File: src/rtl/control_unit.sv
// control_unit: multi-cycle RV32I sequencer. Steps FETCH -> DECODE -> EXECUTE -> (MEM) and
// drives the datapath strobes. It also handles a debug halt/resume handshake, emits a
// one-cycle retire pulse and holds a sticky trap indication.
//
// Ports:
//   clk, rst                  clock; synchronous active-high reset (all outputs 0 while high)
//   mem_complete              memory transaction done this cycle
//   opcode, f3                IR opcode / funct3 fields (valid from DECODE onward)
//   halt_req, resume_req      debug halt / resume requests (levels)
//   write_pc_ne/_ex, write_pc PC update strobes (PC+4 / branch-conditional / unconditional)
//   write_ir, write_rd        IR load, register-file write enable
//   write_csr                 CSR write enable
//   mem_read, mem_write       memory requests; addr_sel: 0 = ALU, 1 = PC
//   rd_sel                    00 ALU, 01 MEM, 10 CSR, 11 LINK
//   alu_insel1                00 RS, 01 PC, 10 ZR
//   alu_insel2                00 RS, 01 IM, 10 IS
//   retire, halted, trap      completion pulse, debug-halt status, sticky trap
module control_unit #(
  parameter int unsigned OPCODE_WIDTH = 7,
  parameter int unsigned F3_WIDTH     = 3
) (
  input  logic                    clk,
  input  logic                    rst,
  input  logic                    mem_complete,
  input  logic [OPCODE_WIDTH-1:0] opcode,
  input  logic [F3_WIDTH-1:0]     f3,
  input  logic                    halt_req,
  input  logic                    resume_req,
  output logic                    write_pc_ne,
  output logic                    write_pc_ex,
  output logic                    write_pc,
  output logic                    write_ir,
  output logic                    write_rd,
  output logic                    write_csr,
  output logic                    mem_read,
  output logic                    mem_write,
  output logic                    addr_sel,
  output logic [1:0]              rd_sel,
  output logic [1:0]              alu_insel1,
  output logic [1:0]              alu_insel2,
  output logic                    retire,
  output logic                    halted,
  output logic                    trap
);

  localparam logic [OPCODE_WIDTH-1:0] OpOp     = OPCODE_WIDTH'(7'b0110011);
  localparam logic [OPCODE_WIDTH-1:0] OpOpImm  = OPCODE_WIDTH'(7'b0010011);
  localparam logic [OPCODE_WIDTH-1:0] OpLui    = OPCODE_WIDTH'(7'b0110111);
  localparam logic [OPCODE_WIDTH-1:0] OpAuipc  = OPCODE_WIDTH'(7'b0010111);
  localparam logic [OPCODE_WIDTH-1:0] OpJal    = OPCODE_WIDTH'(7'b1101111);
  localparam logic [OPCODE_WIDTH-1:0] OpJalr   = OPCODE_WIDTH'(7'b1100111);
  localparam logic [OPCODE_WIDTH-1:0] OpBranch = OPCODE_WIDTH'(7'b1100011);
  localparam logic [OPCODE_WIDTH-1:0] OpLoad   = OPCODE_WIDTH'(7'b0000011);
  localparam logic [OPCODE_WIDTH-1:0] OpStore  = OPCODE_WIDTH'(7'b0100011);
  localparam logic [OPCODE_WIDTH-1:0] OpFence  = OPCODE_WIDTH'(7'b0001111);
  localparam logic [OPCODE_WIDTH-1:0] OpSystem = OPCODE_WIDTH'(7'b1110011);

  localparam logic [1:0] RdAlu  = 2'b00;
  localparam logic [1:0] RdMem  = 2'b01;
  localparam logic [1:0] RdCsr  = 2'b10;
  localparam logic [1:0] RdLink = 2'b11;
  localparam logic [1:0] In1Rs  = 2'b00;
  localparam logic [1:0] In1Pc  = 2'b01;
  localparam logic [1:0] In1Zr  = 2'b10;
  localparam logic [1:0] In2Rs  = 2'b00;
  localparam logic [1:0] In2Im  = 2'b01;
  localparam logic [1:0] In2Is  = 2'b10;

  typedef enum logic [2:0] {StFetch, StDecode, StExecute, StMem, StHalt, StTrap} state_e;

  state_e state_q, state_d;
  // Set once a fetch is committed (request outstanding or just resumed): halt_req is then
  // ignored until the instruction finishes, so a fetch is never abandoned.
  logic   fetch_go_q, fetch_go_d;
  logic   opcode_legal, is_load, mem_phase;
  logic   shift_f3, load_f3_ok, store_f3_ok, branch_f3_ok, sys_f3_ok, jalr_f3_ok;

  assign opcode_legal = opcode inside {OpOp, OpOpImm, OpLui, OpAuipc, OpJal, OpJalr,
                                       OpBranch, OpLoad, OpStore, OpFence, OpSystem};
  assign is_load      = (opcode == OpLoad);
  assign shift_f3     = (f3 == F3_WIDTH'(1)) || (f3 == F3_WIDTH'(5));
  assign load_f3_ok   = (f3 == F3_WIDTH'(0)) || (f3 == F3_WIDTH'(1)) || (f3 == F3_WIDTH'(2)) ||
                        (f3 == F3_WIDTH'(4)) || (f3 == F3_WIDTH'(5));
  assign store_f3_ok  = (f3 <= F3_WIDTH'(2));
  assign branch_f3_ok = !((f3 == F3_WIDTH'(2)) || (f3 == F3_WIDTH'(3)));
  assign sys_f3_ok    = !((f3 == F3_WIDTH'(0)) || (f3 == F3_WIDTH'(4)));
  assign jalr_f3_ok   = (f3 == F3_WIDTH'(0));

  always_ff @(posedge clk) begin
    if (rst) begin
      state_q    <= StFetch;
      fetch_go_q <= 1'b0;
    end else begin
      state_q    <= state_d;
      fetch_go_q <= fetch_go_d;
    end
  end

  always_comb begin
    state_d     = state_q;
    fetch_go_d  = 1'b0;
    mem_phase   = 1'b0;
    write_pc_ne = 1'b0;
    write_pc_ex = 1'b0;
    write_pc    = 1'b0;
    write_ir    = 1'b0;
    write_rd    = 1'b0;
    write_csr   = 1'b0;
    mem_read    = 1'b0;
    mem_write   = 1'b0;
    addr_sel    = 1'b0;
    rd_sel      = RdAlu;
    alu_insel1  = In1Rs;
    alu_insel2  = In2Rs;
    retire      = 1'b0;
    halted      = 1'b0;
    trap        = 1'b0;

    unique case (state_q)
      StFetch: begin
        if (halt_req && !fetch_go_q) begin
          state_d = StHalt;
        end else begin
          mem_read = 1'b1;
          addr_sel = 1'b1;
          if (mem_complete) begin
            write_ir = 1'b1;
            state_d  = StDecode;
          end else begin
            fetch_go_d = 1'b1;
          end
        end
      end
      StDecode: state_d = opcode_legal ? StExecute : StTrap;
      StExecute: begin
        state_d = StFetch;
        unique case (opcode)
          OpOp, OpOpImm, OpLui, OpAuipc: begin
            alu_insel1  = (opcode == OpLui) ? In1Zr : (opcode == OpAuipc) ? In1Pc : In1Rs;
            alu_insel2  = (opcode == OpOp) ? In2Rs :
                          (opcode == OpOpImm && shift_f3) ? In2Is : In2Im;
            write_rd    = 1'b1;
            write_pc_ne = 1'b1;
            retire      = 1'b1;
          end
          OpJal, OpJalr: begin
            if (opcode == OpJalr && !jalr_f3_ok) begin
              state_d = StTrap;
            end else begin
              alu_insel1 = (opcode == OpJal) ? In1Pc : In1Rs;
              alu_insel2 = In2Im;
              write_pc   = 1'b1;
              write_rd   = 1'b1;
              rd_sel     = RdLink;
              retire     = 1'b1;
            end
          end
          OpBranch: begin
            if (!branch_f3_ok) begin
              state_d = StTrap;
            end else begin
              alu_insel1  = In1Pc;
              alu_insel2  = In2Im;
              write_pc_ex = 1'b1;
              retire      = 1'b1;
            end
          end
          OpLoad:  if (load_f3_ok)  mem_phase = 1'b1; else state_d = StTrap;
          OpStore: if (store_f3_ok) mem_phase = 1'b1; else state_d = StTrap;
          OpFence: begin
            write_pc_ne = 1'b1;
            retire      = 1'b1;
          end
          OpSystem: begin
            if (!sys_f3_ok) begin
              state_d = StTrap;
            end else begin
              write_csr   = 1'b1;
              write_rd    = 1'b1;
              rd_sel      = RdCsr;
              alu_insel2  = In2Im;
              write_pc_ne = 1'b1;
              retire      = 1'b1;
            end
          end
          default: state_d = StTrap;
        endcase
      end
      StMem: mem_phase = 1'b1;
      StHalt: begin
        halted = 1'b1;
        if (resume_req) begin
          state_d    = StFetch;
          fetch_go_d = 1'b1;
        end
      end
      StTrap:  trap = 1'b1;
      default: state_d = StFetch;
    endcase

    // Shared by the EXECUTE cycle of a load/store and every MEM cycle: a completion seen in
    // EXECUTE finishes the access there and skips MEM entirely.
    if (mem_phase) begin
      alu_insel1 = In1Rs;
      alu_insel2 = In2Im;
      mem_read   = is_load;
      mem_write  = !is_load;
      state_d    = mem_complete ? StFetch : StMem;
      if (mem_complete) begin
        write_pc_ne = 1'b1;
        retire      = 1'b1;
        write_rd    = is_load;
        rd_sel      = is_load ? RdMem : RdAlu;
      end
    end

    if (rst) begin
      write_pc_ne = 1'b0;
      write_pc_ex = 1'b0;
      write_pc    = 1'b0;
      write_ir    = 1'b0;
      write_rd    = 1'b0;
      write_csr   = 1'b0;
      mem_read    = 1'b0;
      mem_write   = 1'b0;
      addr_sel    = 1'b0;
      rd_sel      = 2'b00;
      alu_insel1  = 2'b00;
      alu_insel2  = 2'b00;
      retire      = 1'b0;
      halted      = 1'b0;
      trap        = 1'b0;
    end
  end

endmodule

File: config.mk
export PLATFORM = asap7
export DESIGN_NAME = control_unit
export DESIGN_NICKNAME = d
export VERILOG_FILES = /design/src/rtl/control_unit.sv
export SDC_FILE = /design/constraint.sdc
export NUM_CORES = 1
export LEC_CHECK = 0
export ABC_AREA = 1
export BUFFER_PORTS_ARGS = -buffer_cell BUFx4_ASAP7_75t_R
export CAP_MARGIN = 20
export CORE_UTILIZATION = 25
export CORNER = BC
export CTS_BUF_LIST = BUFx4_ASAP7_75t_R
export CTS_CLUSTER_SIZE = 14
export DETAILED_ROUTE_END_ITERATION = 6
export GPL_ROUTABILITY_DRIVEN = 0
export RECOVER_POWER = 25
export SLEW_MARGIN = 20
export SYNTH_ARGS = -nofsm -noshare
export SYNTH_HDL_FRONTEND = slang
export SYNTH_SLANG_ARGS = --single-unit
File: constraint.sdc
# times in ps, capacitances in fF
create_clock -name clk -period 410 [get_ports clk]
set_input_delay 20.5 -clock clk [delete_from_list [all_inputs] [get_ports clk]]
set_output_delay 20.5 -clock clk [all_outputs]
set_load 2 [all_outputs]
==> flow_metrics.tcl <==
set metrics [dict create \
    status "finished clean" \
    num_vias 1135 \
    critical_path.endpoint_type "output pin" \
    drc 0 \
    cap_violations 0 \
    synth-xor-area-share_pct 0 \
    holdWs_ps 11.0 \
    grt_start_max_net_pins 9 \
    cts_root_buf "BUFx4" \
    holdCritStartpoint "rst" \
    critPathMaxStageDelay_ps 47 \
    grtUsageTotal_pct 4.15 \
    crit_chain "INVx1, NAND2x2, NOR2x1, AND2x4, AND3x1, OR2x6, NOR2x2, OAI21x1, BUFx4" \
    max_slew.worst_pin.slew_ps 62.6 \
    synth_comb_area_leader "simple AND/OR/NAND/NOR gates" \
    cts_inserted_buffers 3 \
    place_inst 216 \
    die_area_um2 88.8 \
    coreArea_um2 53.5 \
    synth_nets 149 \
    layout-drive-gt1-share_pct 33.3 \
    syn_inst 134 \
    fp.dieH_um 9.42 \
    cts.hold.buffers_added 0 \
    syn_area_um2 13.8 \
    reg2reg_from "state_q[1]" \
    vdd_ir_drop_max_mv 1.05 \
    nets 182 \
    crit_required_ps 390 \
    p_per_area_mw_per_mm2 5870 \
    synth.distinct_cells 29 \
    post-dp-hpwl_um 254 \
    finalCritPeriodShare_pct 61.5 \
    cts.clk_slew.worst_paths_ps 8 \
    clk_latency_ps 33 \
    final_util_pct 34.5 \
    grt_pass1_wl_um 482 \
    critical_path.top_delay_family "simple AND/OR/NAND/NOR gates" \
    synth-compound-area-share_pct 21.5 \
    drtIter0Drc 12 \
    finalNonFillerCells 219 \
    ant_nets 0 \
    worstSetupPathType "reg -> out" \
    relSlewSlack_pct 80.5 \
    multiInputGateArea_um2 10.9 \
    setup_viol 0 \
    slew_viol_final 0 \
    yosysSeqAreaShare_pct 8.47 \
    clock_sinks 4 \
    rsz0062_at_grt "no" \
    path_max_fanout 6 \
    fillers 301 \
    synth_warnings 1 \
    num_antenna_cells 0 \
    seq_area_um2 1.17 \
    vias_per_cell 5.18 \
    first_pass_iters 3 \
    period_needed_ps 252 \
    port-buffer-count 32 \
    ys_seq_elements 4 \
    setup.worst_path.start_class "flop" \
    drt-wirelength-per-cell_um 1.27 \
    finClkSkew_ps 0.718 \
    cts_resized 0 \
    cp.arrival_ps 232 \
    finalWirelength_um 279 \
    synthSimpleGateAreaFrac_pct 57.4 \
    syn2layout_area_growth_pct 34.0 \
    cts_tree "built" \
    fp-row-count 27 \
    boundaryPins 33 \
    p_leak_nw 11.6 \
    most-common-layout-cells "BUFx4 (35), INVx1 (25), NOR2x1 (16)" \
    h-tree-depth 1 \
    tns_ps 0 \
    final_common_cell "BUFx4" \
    worst_slack_ps 158 \
    fmax_mhz 3960 \
    cp_num_buf_inv 2 \
    avgSynthCellArea_um2 0.103 \
    synth_fa_ha_area_share_pct 0 \
    grt_pass1_vias 1183 \
    hold_viol 0 \
    die_w_um 9.42 \
    worstHoldPathType "in -> reg" \
    place_ws_ps 197 \
    grt_overflow_total 0 \
    ctsLongestPathBuffers 2 \
    cts_setup_buffers 0 \
    crit_slowest_cell "DFFHQNx1" \
    start_util_pct 25.7 \
    crit_start "state_q[1]" \
]
==> report_power, final <==
group,total (W),internal [W],switching [W]
registers,0.0000237,0.0000205,0.00000313
logic,0.0000612,0.0000266,0.0000346
clock network,0.0000235,0.0000173,0.00000618
==> flip-flops by register name (all words and copies together), names as in the netlist <==
signal      cells
fetch_go_q      1
state_q         3
==> metal layers <==
metal	wire length, um	global-route usage, %	vias to the layer above
M1	-	-	497
M2	121	9.32	573
M3	123	7.67	44
M4	20	1.30	21
M5	15	1.90	0
M6	0	0	0
M7	0	0	-
==> synthesized netlist by cell type (all sizes together) <==
cell type   n  area share (%)
OR5         1            0.85
INV        28             9.4
AND5        1            0.85
AO22        1            0.95
DFFHQN      4             8.5
BUF         4             3.3
OR3         2             1.3
AND4        3             2.2
OR2         1             1.3
OA211       2             1.7
AO21        3             1.9
AND3       10             6.3
NAND2      17              12
AND2        6             4.7
NAND3       7             9.1
NOR3        5             5.8
OAI21       9             7.6
AOI22       1             1.1
AOI21       8             6.8
OA21        2             1.5
NOR2       19              13
==> cell type report <==
| cell class | instances | share of cell area (%) |
|---|---|---|
| timing repair buffer | 32 | 17.7 |
| clock buffer | 3 | 1.66 |
| inverter | 28 | 6.95 |
| tap | 54 | 8.53 |
| sequential | 4 | 6.32 |
| multi-input combinational | 98 | 58.8 |
==> kinds of logic (layout without fill, tap and decap cells) <==
| group | after synthesis | count (layout) |
|---|---|---|
| AOI/OAI and AO/OA | 26 | 26 |
| buffers and inverters | 32 | 63 |
| DFF | 4 | 4 |
| and+or+nand+nor | 72 | 72 |
==> worst paths after layout <==
| path | endpoint | slack (ps) | cells past startpoint |
|---|---|---|---|
| max | write_rd | 158 | 9 |
| min reg2reg | fetch_go_q | 57 | 2 |
| max reg2reg | state_q[0] | 256 | 7 |
| min | state_q[0] | 11 | 3 |
==> metrics by stage <==
step | instance area, um2 | power [W]
final | 18.5 | 0.000108
after global routing | 18.5 | 0.000112
after CTS | 18.5 | 0.000109
after detailed placement | 18.2 | 0.0000853
after global placement | 18.2 | 0.0000852
after floorplan | 13.8 | 0.0000700
==> worst reg2reg max path, delay by kind of cell (launching register included) <==
family	cells	stage delay [ps]
and+or+nand+nor	4	54
DFF	1	46
AOI/OAI and AO/OA	2	24
buffers and inverters	1	20
No activity file was read; power rests on OpenSTA's default activity.
